File: config.mk
export PLATFORM = ihp-sg13g2
export DESIGN_NAME = dz_countdown_ctrl_flat
export DESIGN_NICKNAME = d
export VERILOG_FILES = /design/src/rtl/dz_countdown_ctrl_if.sv /design/src/rtl/dz_countdown_ctrl.sv /design/src/flat_wrapper.sv
export SDC_FILE = /design/constraint.sdc
export NUM_CORES = 1
export LEC_CHECK = 0
export ABC_AREA = 1
export BUFFER_PORTS_ARGS = -buffer_cell sg13g2_buf_2
export CORE_ASPECT_RATIO = 1.25
export CORE_MARGIN = 24
export CORE_UTILIZATION = 40
export CTS_BUF_LIST = sg13g2_buf_8
export CTS_CLUSTER_SIZE = 6
export DETAILED_ROUTE_END_ITERATION = 10
export PLACE_DENSITY = 0.6
export SYNTH_ARGS = -nofsm -noshare
export SYNTH_HDL_FRONTEND = slang
export SYNTH_SLANG_ARGS = --single-unit
File: constraint.sdc
create_clock -name clk -period 2.2 [get_ports clk]
set_clock_uncertainty 0.05 [all_clocks]
set_input_delay 0.11 -clock clk [delete_from_list [all_inputs] [get_ports clk]]
set_output_delay 0.11 -clock clk [all_outputs]
set_load 0.02 [all_outputs]
File: src/rtl/dz_countdown_ctrl_if.sv
// Signal bundle between the countdown controller, its pulse sources, the digit
// font and the 8x8 red/green matrix.
`timescale 1ns / 1ps

interface dz_countdown_ctrl_if;
  logic       start;
  logic       pause;
  logic       clear;
  logic [7:0] glyph_bits;
  logic [3:0] glyph_idx;
  logic [2:0] glyph_row;
  logic [3:0] cnt;
  logic       done;
  logic [7:0] row;
  logic [7:0] colr;
  logic [7:0] colg;

  // Control/font side: issues pulses, answers font lookups, watches the matrix.
  modport master (
    output start, pause, clear, glyph_bits,
    input  glyph_idx, glyph_row, cnt, done, row, colr, colg
  );

  // Controller side.
  modport slave (
    input  start, pause, clear, glyph_bits,
    output glyph_idx, glyph_row, cnt, done, row, colr, colg
  );
endinterface

File: src/rtl/dz_countdown_ctrl.sv
// Countdown sequencer for the 8x8 red/green dot-matrix display: run/pause/done
// state machine, tick prescaler, count value, row scan and coloured column drive.
`timescale 1ns / 1ps

module dz_countdown_ctrl #(
  parameter int unsigned TICK_DIV  = 1000,
  parameter int unsigned SCAN_DIV  = 1,
  parameter int unsigned START_VAL = 5
) (
  input logic                clk,
  input logic                rst,
  dz_countdown_ctrl_if.slave bus
);

  localparam int unsigned PW = $clog2(TICK_DIV);
  localparam int unsigned SW = (SCAN_DIV > 1) ? $clog2(SCAN_DIV) : 1;
  localparam logic [PW-1:0] PLast   = PW'(TICK_DIV - 1);
  localparam logic [SW-1:0] SLast   = SW'(SCAN_DIV - 1);
  localparam logic [3:0]    CntInit = 4'(START_VAL);

  typedef enum logic [1:0] {StIdle, StRun, StPause, StDone} state_e;

  state_e        state_q;
  logic [PW-1:0] p_q;
  logic [3:0]    cnt_q;
  logic          blink_q;
  logic          done_q;
  logic [SW-1:0] s_q;
  logic [2:0]    r_q;
  logic [7:0]    row_q;
  logic [7:0]    colr_q;
  logic [7:0]    colg_q;

  logic          tick;
  logic [PW-1:0] p_next;

  assign tick   = (p_q == PLast);
  assign p_next = tick ? '0 : p_q + PW'(1);

  // Run/pause/done sequencing with prescaler, count, blink and done flag.
  always_ff @(posedge clk) begin
    if (rst || bus.clear) begin
      state_q <= StIdle;
      cnt_q   <= CntInit;
      p_q     <= '0;
      blink_q <= 1'b1;
      done_q  <= 1'b0;
    end else begin
      case (state_q)
        StIdle: begin
          if (bus.start) begin
            state_q <= StRun;
            cnt_q   <= CntInit;
            p_q     <= '0;
          end
        end
        StRun: begin
          if (bus.pause) begin
            // Prescaler freezes, even on a coincident tick.
            state_q <= StPause;
          end else if (cnt_q == 4'd0) begin
            // Zero reload value: finish without waiting for a tick.
            state_q <= StDone;
            done_q  <= 1'b1;
            blink_q <= 1'b1;
            p_q     <= '0;
          end else begin
            p_q <= p_next;
            if (tick) begin
              cnt_q <= cnt_q - 4'd1;
              if (cnt_q == 4'd1) begin
                state_q <= StDone;
                done_q  <= 1'b1;
                blink_q <= 1'b1;
              end
            end
          end
        end
        StPause: begin
          if (bus.pause) begin
            state_q <= StRun;
          end
        end
        StDone: begin
          if (bus.start) begin
            state_q <= StRun;
            cnt_q   <= CntInit;
            p_q     <= '0;
            done_q  <= 1'b0;
          end else begin
            p_q <= p_next;
            if (tick) begin
              blink_q <= ~blink_q;
            end
          end
        end
        default: state_q <= StIdle;
      endcase
    end
  end

  // Free-running row scan and registered row/column drive coloured by state.
  always_ff @(posedge clk) begin
    if (rst) begin
      s_q    <= '0;
      r_q    <= 3'd0;
      row_q  <= 8'hFF;
      colr_q <= 8'h00;
      colg_q <= 8'h00;
    end else begin
      if (s_q == SLast) begin
        s_q <= '0;
        r_q <= r_q + 3'd1;
      end else begin
        s_q <= s_q + SW'(1);
      end
      row_q <= ~(8'b1 << r_q);
      case (state_q)
        StIdle: begin
          colr_q <= bus.glyph_bits;
          colg_q <= bus.glyph_bits;
        end
        StRun: begin
          colr_q <= 8'h00;
          colg_q <= bus.glyph_bits;
        end
        StPause: begin
          colr_q <= bus.glyph_bits;
          colg_q <= 8'h00;
        end
        default: begin
          colr_q <= blink_q ? bus.glyph_bits : 8'h00;
          colg_q <= 8'h00;
        end
      endcase
    end
  end

  assign bus.glyph_idx = cnt_q;
  assign bus.glyph_row = r_q;
  assign bus.cnt       = cnt_q;
  assign bus.done      = done_q;
  assign bus.row       = row_q;
  assign bus.colr      = colr_q;
  assign bus.colg      = colg_q;

endmodule

File: src/flat_wrapper.sv
// flat-port wrapper written by rule: the top's interface ports become plain ports
module dz_countdown_ctrl_flat 
#(
  parameter int unsigned TICK_DIV  = 1000,
  parameter int unsigned SCAN_DIV  = 1,
  parameter int unsigned START_VAL = 5
)
  (clk, rst, bus_start, bus_pause, bus_clear, bus_glyph_bits, bus_glyph_idx, bus_glyph_row, bus_cnt, bus_done, bus_row, bus_colr, bus_colg);
  dz_countdown_ctrl_if bus_i ();
  input logic clk;
  input logic rst;
  input wire logic [$bits(bus_i.start)-1:0] bus_start;
  input wire logic [$bits(bus_i.pause)-1:0] bus_pause;
  input wire logic [$bits(bus_i.clear)-1:0] bus_clear;
  input wire logic [$bits(bus_i.glyph_bits)-1:0] bus_glyph_bits;
  output wire logic [$bits(bus_i.glyph_idx)-1:0] bus_glyph_idx;
  output wire logic [$bits(bus_i.glyph_row)-1:0] bus_glyph_row;
  output wire logic [$bits(bus_i.cnt)-1:0] bus_cnt;
  output wire logic [$bits(bus_i.done)-1:0] bus_done;
  output wire logic [$bits(bus_i.row)-1:0] bus_row;
  output wire logic [$bits(bus_i.colr)-1:0] bus_colr;
  output wire logic [$bits(bus_i.colg)-1:0] bus_colg;
  assign bus_i.start = bus_start;
  assign bus_i.pause = bus_pause;
  assign bus_i.clear = bus_clear;
  assign bus_i.glyph_bits = bus_glyph_bits;
  assign bus_glyph_idx = bus_i.glyph_idx;
  assign bus_glyph_row = bus_i.glyph_row;
  assign bus_cnt = bus_i.cnt;
  assign bus_done = bus_i.done;
  assign bus_row = bus_i.row;
  assign bus_colr = bus_i.colr;
  assign bus_colg = bus_i.colg;
  dz_countdown_ctrl #(.TICK_DIV(TICK_DIV), .SCAN_DIV(SCAN_DIV), .START_VAL(START_VAL)) u_core (.clk(clk), .rst(rst), .bus(bus_i));
endmodule
# Word level (Yosys, flattened, before mapping)
# Index checks and enable logic that the tools add are counted.
[word_totals] regBits=46 latch_bits=0 ramBits=0 mem_bits_ro=0 in_bits=13 output_inout_bits=36 word_cells=82 memories=0
[classes] add_sub_neg=4 n_mul=0 div=0 n_lt_le_gt_ge=0 n_eq_ne=18 n_shift=1 muxes=29 n_bitwise=4 n_reduce_logical=16
[ops] cell="10-bit 2-to-1 mux" n=5
[ops] cell="10-bit case mux with 3 select lines" n=1
[ops] cell="4-bit 2-to-1 mux" n=4
[ops] cell="8-bit case mux with 2 select lines" n=1
[ops] cell="2-bit 2-to-1 mux" n=6
[ops] cell="2-bit inequality test, second input constant" n=6
[ops] cell="10-bit by 1-bit adder with 10-bit output, second input constant" n=1
[ops] cell="10-bit equality test, second input constant" n=1
[ops] cell="5-bit AND reduction" n=2
[ops] cell="2-bit OR reduction" n=5
[ops] cell="8-bit 2-to-1 mux" n=1
[ops] cell="4-bit by 2-bit inequality test with 1-bit output, second input constant" n=2
[ops] cell="8-bit NOT" n=1
[ops] cell="4-bit case mux with 2 select lines" n=1
[ops] cell="1-bit by 3-bit << shifter with 8-bit output, first input constant" n=1
[ops] cell="1-bit 2-to-1 mux" n=7
[ops] cell="2-bit by 1-bit inequality test with 1-bit output, second input constant" n=3
[ops] cell="3-bit by 1-bit inequality test with 1-bit output, second input constant" n=2
[ops] cell="2-bit case mux with 3 select lines" n=1
[ops] cell="6-bit AND reduction" n=1
[ops] cell="2-bit equality test, second input constant" n=2
[ops] cell="4-bit by 1-bit equality test with 1-bit output, second input constant" n=1
[ops] cell="4-bit zero test" n=1
[ops] cell="1-bit case mux with 2 select lines" n=2
[ops] cell="other kinds (11)" n=14

# Logic depth before layout (Yosys ltp)
# Gate-level depths: netlist of the first run.
[depth] ltp_word=6 mapped_depth=12 ltp_nobuf=12

# Worst setup path before layout of the first run
# No wires, ideal clock.
[synth_path] path_type="register to register" start="register u_core.state_q[1]" end="register u_core.p_q[8]" setup_ns=0.121 t_arrival_ns=0.896 t_required_ns=2.029 setup_slack_ns=1.133 stages_incl_launch_ff=10 n_path_buf=0 synth_period_minus_slack_ns=1.067 cell_sequence="dfrbpq_1 nor2_2 nand2_2 nand2_2 nor2_2 nand2_2 inv_2 and3_1 nor2_1 nor2_1"
[synth_between] elab_chain_len=3 elab_cells_between_ends=8 cone_classes="eq/ne (4); mux (1); reduce/logical (3)"
[synth_rtl] item="start: declaration" line="dz_countdown_ctrl.sv:23" source="state_e state_q;"
[synth_rtl] item="start signal: assignment" line="dz_countdown_ctrl.sv:43" source="state_q <= StIdle;"
[synth_rtl] item="start signal: assignment" line="dz_countdown_ctrl.sv:52" source="state_q <= StRun;"
[synth_rtl] item="start signal: assignment" line="dz_countdown_ctrl.sv:60" source="state_q <= StPause;"
[synth_rtl] item="2-bit by 1-bit equality test with 1-bit output (tied with other cells)" line="dz_countdown_ctrl.sv:49" source="case (state_q)"
[synth_rtl] item="2-bit inequality test (no line) / 3-bit nonzero test (equally long branches)"
[synth_rtl] item="3-bit AND reduction (no line)"
[synth_rtl] item="end signal: assignment" line="dz_countdown_ctrl.sv:68" source="p_q <= p_next;"
[synth_rtl] item="end signal: assignment" line="dz_countdown_ctrl.sv:91" source="p_q <= p_next;"
[synth_rtl] item="end: declaration" line="dz_countdown_ctrl.sv:24" source="logic [PW-1:0] p_q;"
# Parallel ways exist; a longest one is shown, timed or not.
# A chain may end at the register's enable or synchronous reset.

# Final worst setup path of the first run
[layout_path] start="register u_core.state_q[1]" end="register u_core.p_q[4]"
# The elaborated chain is that of the path after synthesis.

==> flow_summary.yaml, run 1 <==
timing:
  fmax_ghz: 0.771
  grt_setup_unrepaired: "no"
  slew_headroom_pct: 86.4
  hold_violations: 0
  setup_viol: 0
  tns_ns: 0
  fin_crit_ns: 1.30
  drv_fanout: 0
  postLayoutSetupSlackWorst_ns: 0.903
  period_share_pct: 58.9
  finalMaxSlewViolations: 0
  tightest_slew_ns: 0.342
yosys:
  synth.distinct_cells: 26
  synthTopCellsByCount: "dfrbpq_1, nand2_1, inv_1, nor2_1"
  yosysTopAreaCellShare_pct: 59.2
  yosysSeqAreaShare_pct: 59.2
  synth_simple_gate_area_share_pct: 27.2
  synth_area_mm2: 0.00381
  synth.top_cells.by_area: "dfrbpq_1, nand2_1, nor2_1"
  synth_mux_area_share_pct: 0
  avgSynthCellArea_um2: 16.1
  netlist_instances: 237
  synth_top_cell_by_area: "dfrbpq_1"
  yosysMostFrequentCell: "dfrbpq_1"
  synth-xor-area-share_pct: 0.763
  synth_ff_type: "dfrbpq_1"
  synth_comb_area_leader: "simple AND/OR/NAND/NOR gates"
  ys_ff_latch: 46
  ys_warn_count: 1
  synth_compound_area_share_pct: 5.43
critical_path:
  rr_worst_depth: 10
  worstPathMaxFanout: 8
  cp-start-kind: "register"
  cp-end-kind: "register"
  crit_required_ns: 2.19
  crit_arrival_ns: 1.29
  r2r_slack_ns: 0.90
  critPathKind: "reg2reg"
global_routing:
  first_global_vias: 1649
  track_usage_pct: 4.41
  gr-total-overflow: 0
  antenna_found_initial: 0
  grt_pass1_wl_mm: 10.0
  grt_max_degree: 9
final_layout:
  fill_cells: 552
  fin_area_mm2: 0.00476
  area_growth_syn_to_layout_pct: 25.1
  n_antenna_cell: 0
  drive_gt1_share_pct: 23.1
  nets: 350
placement:
  place_area_mm2: 0.00454
  routabilityCongestion: 0.495
  port_buffers: 48
  post-place-ws_ns: 0.931
  dpl.hpwl_mm: 5.18
detailed_routing:
  dr.pass1.iters: 4
  antenna_left: 0
  vias_per_cell: 4.69
  vias: 1582
  post_drt_wl_per_cell_um: 19.2
  drt-initial-drc-count: 96
  wl_mm: 6.49
  drc_errors: 0
hold_path:
  hp-class: "in2reg"
  whs_path_depth: 3
die:
  io_pins: 49
  num_rows: 28
  die_w_um: 135
  initial_core_util_pct: 41.4
  die_h_um: 157
  dieArea_mm2: 0.0212
  core_area_mm2: 0.00920
  nWellTaps: 0
clock_tree:
  cts_max_path_buffers: 2
  post_cts_resized: 0
  postCtsHoldBufs: 0
  h-tree-depth: 3
  post_cts.repair.setup_buffers: 0
  cts_sinks: 46
  cts_buffers: 9
  cts_tree: "built"
  clk_latency_ns: 0.17
  root_buffer: "buf_8"
  path_clk_slew_ns: 0.03
run:
  max_cap_viol_count: 0
power:
  power_switching_mw: 0.295
  total_power_mw: 1.78
  switching_share_pct: 16.6
  leakage_nw: 294
  combPwrFrac_pct: 6.9
  seqPwrFrac_pct: 64.6
  clkPwrFrac_pct: 28.5
  peakVddDrop_v: 0.00305
  powerDensity_mw_per_mm2: 373
  p_int_mw: 1.48
run_status:
  status: "finished clean"
-- power by group through the flow --
stage          logic, mW  registers (mW)  clock network, mW
2_1_floorplan     0.0641            1.17                  0
3_3_place_gp       0.123            1.16                  0
3_5_place_dp       0.123            1.16                  0
4_1_cts            0.124            1.15              0.525
5_1_grt            0.139            1.15              0.559
6_report           0.123            1.15              0.507
-- worst paths after layout --
path,start,endpoint
worst min-delay path,bus_glyph_bits[2],u_core.bus.colg[2]
worst max-delay path,u_core.state_q[1],u_core.p_q[4]
worst max register to register,u_core.state_q[1],u_core.p_q[4]
worst min register to register,u_core.s_q,u_core.bus.glyph_row[0]
-- sequential cells by signal, summed over array words and instances, names as in the netlist --
| signal | flops |
|---|---|
| u_core.blink_q | 1 |
| u_core.bus.cnt | 4 |
| u_core.bus.colg | 8 |
| u_core.bus.colr | 8 |
| u_core.bus.done | 1 |
| u_core.bus.glyph_row | 3 |
| u_core.bus.row | 8 |
| u_core.p_q | 10 |
| u_core.s_q | 1 |
| u_core.state_q | 2 |
-- cells in the final DEF (no fill, tap or decap), drive strengths merged --
cell    instances
a21oi          14
a221oi          1
a22oi           1
and2            1
and3            1
buf            59
dfrbpq         46
inv            40
nand2          42
nand2b          1
nand3          10
nand3b          1
nand4           3
nor2           39
nor2b           4
nor3           18
nor4            1
o21ai           6
tiehi          46
tielo           1
xnor2           2
-- per-layer routing --
layer | vias up | wire length (um) | global-route usage [%]
Metal1 | 934 | - | -
Metal5 | - | 0 | 0
Metal2 | 642 | 3590 | 11.4
Metal3 | 6 | 2840 | 6.75
Metal4 | 0 | 55 | 0
-- cells by family (layout without fill, tap and decap cells) --
family,after synthesis,after routing
simple gates,121,121
other cells,2,47
xor+xnor,2,2
buf+inv,44,99
compound gates,22,22
flops,46,46
-- per-stage QoR --
stage               hold WS [ns]  util (%)  cells
finish                    0.0479      51.8    337
floorplan                  0.156         -    282
detailed placement         0.209      49.4    326
global route              0.0421      51.8    337
global placement           0.208      49.4    326
CTS                       0.0370      51.8    337
-- final cells by class --
class,instances,area [um^2],area share (%)
clock buffer,9,212,4.46
clock inverter,2,10.9,0.229
inverter,38,225,4.72
multi-input combinational,145,1270,26.7
sequential,46,2250,47.3
tie,47,341,7.16
timing repair buffer,50,450,9.45
-- worst max-delay path: stages, from the launching register on --
cell      delay, ns
dfrbpq_1       0.26
nor2_2         0.12
nand2_2        0.05
nand2_2        0.07
nor2_2         0.20
inv_4          0.08
nor2_2         0.07
inv_1          0.06
nor2_2         0.08
nor2_1         0.05
nor3_1         0.08
Power figures use the tool's default switching activity.
==> inputs of run 2 (changes only) <==
Settings changed: ABC_AREA 1 to 0.
Clock period 2.2 ns to 1.3 ns, I/O delays scaled along.
==> run 2 against run 1 <==
  * Maximum frequency rose by 10%
  * Via count fell by 1.4%
  * Sequential share of layout area fell by 1.0 points
  * Critical endpoint is now u_core.bus.cnt[1]
  * Highest routed layer unchanged
==> flow_summary.yaml, run 2 <==
die:
  dieArea_mm2: 0.0209
  initial_core_util_pct: 42.3
  die_h_um: 156
  io_pins: 49
  nWellTaps: 0
  core_area_mm2: 0.00877
  num_rows: 27
  die_w_um: 134
critical_path:
  slowest_delay_ns: 0.23
  critical_path.top_delay_family: "simple AND/OR/NAND/NOR gates"
  crit_chain: "nand3_1 > nor4_2 > a22oi_1 > o21ai_1 > a21oi_1"
  rr_worst_depth: 5
  timing.rr.end: "u_core.bus.cnt[1]"
  critPathKind: "reg2reg"
  r2r_slack_ns: 0.13
  worstPathMaxFanout: 5
  slowest_stage: "nand3_1"
  path_buf_inv: 0
  crit_arrival_ns: 1.18
  cp-start-kind: "register"
  crit_required_ns: 1.30
  timing.rr.start: "u_core.p_q[2]"
  cp-end-kind: "register"
detailed_routing:
  antenna_left: 0
  dr.pass1.iters: 4
  drt-initial-drc-count: 57
  metal3_length_mm: 3.05
  post_drt_wl_per_cell_um: 21.0
  vias_per_cell: 4.91
  vias: 1560
  drc_errors: 0
  wl_mm: 6.69
  wl_metal4_um: 31
  wirelength_metal2_mm: 3.61
global_routing:
  track_usage_pct: 4.65
  grt_pass1_wl_mm: 10.5
  antenna_found_initial: 0
  gr-total-overflow: 0
  first_global_vias: 1609
  grt_max_degree: 9
hold_path:
  min_to: "u_core.bus.cnt[3]"
  hp-class: "in2reg"
  whs_path_depth: 2
  min-delay-start: "bus_start"
yosys:
  yosysSeqAreaShare_pct: 60.7
  synth_mux_area_share_pct: 0.978
  synth.distinct_cells: 32
  synth_area_mm2: 0.00371
  synthTopCellsByCount: "dfrbpq_1, nand2_1, nor2_1, and2_1, xor2_1"
  synth_top_cell_by_area: "dfrbpq_1"
  synth.top_cells.by_area: "dfrbpq_1, nand2_1, and2_1"
  synth_comb_area_leader: "simple AND/OR/NAND/NOR gates"
  synth_ff_type: "dfrbpq_1"
  avgSynthCellArea_um2: 18.6
  synth_compound_area_share_pct: 5.96
  yosysMostFrequentCell: "dfrbpq_1"
  netlist_instances: 200
  yosysTopAreaCellShare_pct: 60.7
  synth_simple_gate_area_share_pct: 24.5
  synth-xor-area-share_pct: 4.30
  ys_warn_count: 1
  ys_ff_latch: 46
final_layout:
  n_antenna_cell: 0
  largest_reg_flops: 10
  final_util_pct: 55.5
  final_cell_mix: "buf_2, dfrbpq_1, tiehi"
  drive_gt1_share_pct: 19.8
  nets: 331
  final_common_cell: "buf_2"
  area_growth_syn_to_layout_pct: 31.1
  regMostFlops: "u_core.p_q"
clock_tree:
  path_clk_slew_ns: 0.03
  cts_tree: "built"
  clk_latency_ns: 0.17
  cts_sinks: 46
  cts_buffers: 9
  post_cts_resized: 0
  root_buffer: "buf_8"
  h-tree-depth: 3
  cts_max_path_buffers: 2
power:
  powerDensity_mw_per_mm2: 606
  peakVddDrop_v: 0.00500
  leakage_nw: 267
  total_power_mw: 2.95
timing:
  fmax_ghz: 0.851
  tightest_slew_ns: 0.340
  period_share_pct: 90.3
  fin_crit_ns: 1.17
  finalMaxSlewViolations: 0
  hold_violations: 0
  grt_setup_unrepaired: "no"
  setup_viol: 0
  slew_headroom_pct: 86.5
  tns_ns: 0
  drv_fanout: 0
placement:
  routabilityCongestion: 0.549
  dpl.hpwl_mm: 4.98
  port_buffers: 48
run_status:
  status: "finished clean"
run:
  max_cap_viol_count: 0
==> run 2: cell types whose count changed in the layout (fill, tap and decap cells not counted), sizes merged, moves of 12 or more <==
cell,before,now
buf,59,73
nand2,42,23
inv,40,8
nor3,18,6
and2,1,18
nor2,39,22
==> run 2: timing repair <==
| action | in CTS | in global routing |
|---|---|---|
| setup endpoints to repair | 0 | 1 |
| hold buffers | 8 | 0 |
| setup buffers | 0 | 1 |
| endpoints found under the hold margin | 16 | 0 |
==> run 2: report_power, final <==
part           switching, mW  total, mW  internal [mW]
clock network          0.338      0.851          0.513
logic                 0.0997      0.171         0.0716
registers             0.0117       1.93           1.92
==> run 2: worst max-delay path by stage <==
stage	endpoint	start	depth (start not counted)
floorplan	u_core.bus.cnt[0]	u_core.bus.cnt[0]	5
global placement	u_core.blink_q	u_core.p_q[2]	5
detailed placement	u_core.bus.cnt[1]	u_core.p_q[7]	5
CTS	u_core.bus.cnt[1]	u_core.p_q[7]	5
global route	u_core.bus.cnt[1]	u_core.p_q[2]	5
finish	u_core.bus.cnt[1]	u_core.p_q[2]	5
==> run 2: area by class of cell <==
cell class / count / area (um^2)
multi-input cells: 136 / 1330
clock inverters: 2 / 10.9
flip-flops and latches: 46 / 2250
inverters: 6 / 32.7
tie cells: 47 / 341
repair buffers: 72 / 689
clock buffers: 9 / 212
fillers: 487 / 3900
==> run 2: metrics by stage <==
stage | worst slack [ns] | instance area, um^2 | std cells | hold slack [ns]
after floorplan | 0.213 | 4040 | 245 | 0.0956
after global placement | 0.139 | 4500 | 298 | 0.172
after detailed placement | 0.0846 | 4500 | 298 | 0.173
after CTS | 0.0730 | 4850 | 317 | 0.0549
after global routing | 0.00727 | 4870 | 318 | 0.0633
final | 0.126 | 4870 | 318 | 0.0671
==> run 2: metal layers <==
layer / share of wire [%] / up-vias / GRT usage (%)
Metal1: - / 886 / -
Metal2: 54 / 662 / 11.4
Metal3: 46 / 12 / 7.61
Metal4: 0.46 / 0 / 0
Metal5: 0 / - / 0
==> run 2: cell families after synthesis <==
logic type             after synthesis
buffers and inverters               16
AO/OA/AOI/OAI                       21
other                                2
multiplexers                         2
flip-flops                          46
XOR/XNOR                            11
AND/OR/NAND/NOR                    102
==> inputs of run 3 (changes only) <==
Settings changed: CELL_PAD_IN_SITES_DETAIL_PLACEMENT set to 0, CELL_PAD_IN_SITES_GLOBAL_PLACEMENT set to 2, CORE_UTILIZATION 40 to 37, PLACE_DENSITY 0.6 to 0.8.
==> run 3 against run 2 <==
  * Count of clock-buffer cells in the layout stayed put
  * Largest cell class unchanged
  * Maximum frequency is 0.73% lower
  * Total power is 0.25% lower
  * Critical endpoint unchanged
  * Critical path depth stayed put
  * Register-to-register slack hardly changed
==> flow_summary.yaml, run 3 (synthesis gave the netlist of run 2 again) <==
power:
  powerDensity_mw_per_mm2: 605
  total_power_mw: 2.94
  leakage_nw: 307
  peakVddDrop_v: 0.00496
critical_path:
  timing.rr.end: "u_core.bus.cnt[1]"
  crit_path_end: "u_core.bus.cnt[1]"
  crit_arrival_ns: 1.18
  slowest_delay_ns: 0.22
  cp.depth: 5
  crit_chain: "nand3_1 > nor4_2 > a22oi_1 > o21ai_1 > a21oi_1"
  critPathKind: "reg2reg"
  path_buf_inv: 0
  critical_path.top_delay_family: "simple AND/OR/NAND/NOR gates"
  cp-end-kind: "register"
  crit_required_ns: 1.30
  rr_worst_depth: 5
  timing.rr.start: "u_core.p_q[0]"
  r2r_slack_ns: 0.12
  cp-start-kind: "register"
  slowest_stage: "dfrbpq_1"
  cp-startpoint: "u_core.p_q[0]"
  worstPathMaxFanout: 5
timing:
  drv_fanout: 0
  tightest_slew_ns: 0.321
  grt_setup_unrepaired: "no"
  fmax_ghz: 0.845
  fin_crit_ns: 1.18
  hold_violations: 0
  slew_headroom_pct: 87.2
  period_share_pct: 91.0
  setup_viol: 0
  finalMaxSlewViolations: 0
  tns_ns: 0
  worst_hold_slack_ns: 0.0685
final_layout:
  final_common_cell: "buf_2"
  nets: 331
  area_growth_syn_to_layout_pct: 31.1
  multi_input_area_mm2: 0.00133
  regArea_mm2: 0.00225
  largest_reg_flops: 10
  n_antenna_cell: 0
  final_cell_mix: "buf_2, dfrbpq_1, tiehi"
  drive_gt1_share_pct: 19.8
  regMostFlops: "u_core.p_q"
  fill_cells: 563
clock_tree:
  path_clk_slew_ns: 0.03
  clk_latency_ns: 0.17
  cts_tree: "built"
  cts_sinks: 46
  h-tree-depth: 3
  cts_buffers: 9
  root_buffer: "buf_8"
  post_cts_resized: 0
  cts_max_path_buffers: 2
die:
  nWellTaps: 0
  io_pins: 49
  die_w_um: 138
  core_area_mm2: 0.00945
  die_h_um: 160
  dieArea_mm2: 0.0220
  initial_core_util_pct: 39.3
  num_rows: 28
detailed_routing:
  vias: 1540
  post_drt_wl_per_cell_um: 20.6
  drc_errors: 0
  drt-initial-drc-count: 92
  vias_per_cell: 4.84
  antenna_left: 0
  wirelength_metal2_mm: 3.71
  metal3_length_mm: 2.78
  dr.pass1.iters: 4
  wl_metal4_um: 66
  wl_mm: 6.56
global_routing:
  grt_use_metal4_pct: 0
  top_usage_layer: "Metal2"
  grt_pass1_wl_mm: 10.2
  track_usage_pct: 4.25
  grtUsagemetal2_pct: 10.8
  grt_max_degree: 9
  gr-total-overflow: 0
  antenna_found_initial: 0
  use_metal3_pct: 6.66
  first_global_vias: 1507
placement:
  port_buffers: 48
  dpl.hpwl_mm: 5.18
  routabilityCongestion: 0.522
run:
  max_cap_viol_count: 0
hold_path:
  hp-class: "in2reg"
run_status:
  status: "finished clean"
run 3: cell counts in the layout (fill, tap and decap cells not counted):
Identical to the previous run, type by type.
run 3: what timing repair did:
action	4_1_cts	5_1_grt
endpoints found under the setup margin	0	2
hold buffers	8	0
setup buffers	0	1
hold endpoints to repair	16	0
run 3: power by group:
part | internal [mW] | switching, mW | total (mW)
Sequential | 1.92 | 0.0110 | 1.93
Clock | 0.513 | 0.332 | 0.845
Combinational | 0.0720 | 0.0985 | 0.171
run 3: worst min path at each step:
stage | startpoint | end | slack, ns | cells past startpoint
floorplan | bus_start | u_core.bus.cnt[3] | 0.1 | 1
global placement | bus_glyph_bits[2] | u_core.bus.colr[2] | 0.17 | 2
detailed placement | bus_glyph_bits[2] | u_core.bus.colg[2] | 0.17 | 2
CTS | bus_start | u_core.bus.cnt[3] | 0.07 | 2
global route | bus_start | u_core.bus.cnt[3] | 0.08 | 2
finish | bus_start | u_core.bus.cnt[3] | 0.07 | 2
run 3: area by class of cell:
cell class	instances	area share, %
clock buffer	9	4.36
clock inverter	2	0.224
inverter	6	0.671
multi-input combinational	136	27.3
sequential	46	46.3
tie	47	7.01
timing repair buffer	72	14.2
run 3: layer usage:
layer / part of all wire [%] / vias up
Metal2: 57 / 634
Metal1: - / 887
Metal4: 1.0 / 0
Metal5: 0 / -
Metal3: 42 / 19
run 3: through the flow:
stage	instance area, um^2	instances	setup WS, ns	util (%)
finish	4870	318	0.117	51.5
global route	4870	318	0.0149	51.5
CTS	4850	317	0.0848	51.3
detailed placement	4500	298	0.0977	47.6
global placement	4500	298	0.112	47.6
floorplan	4040	245	0.213	-
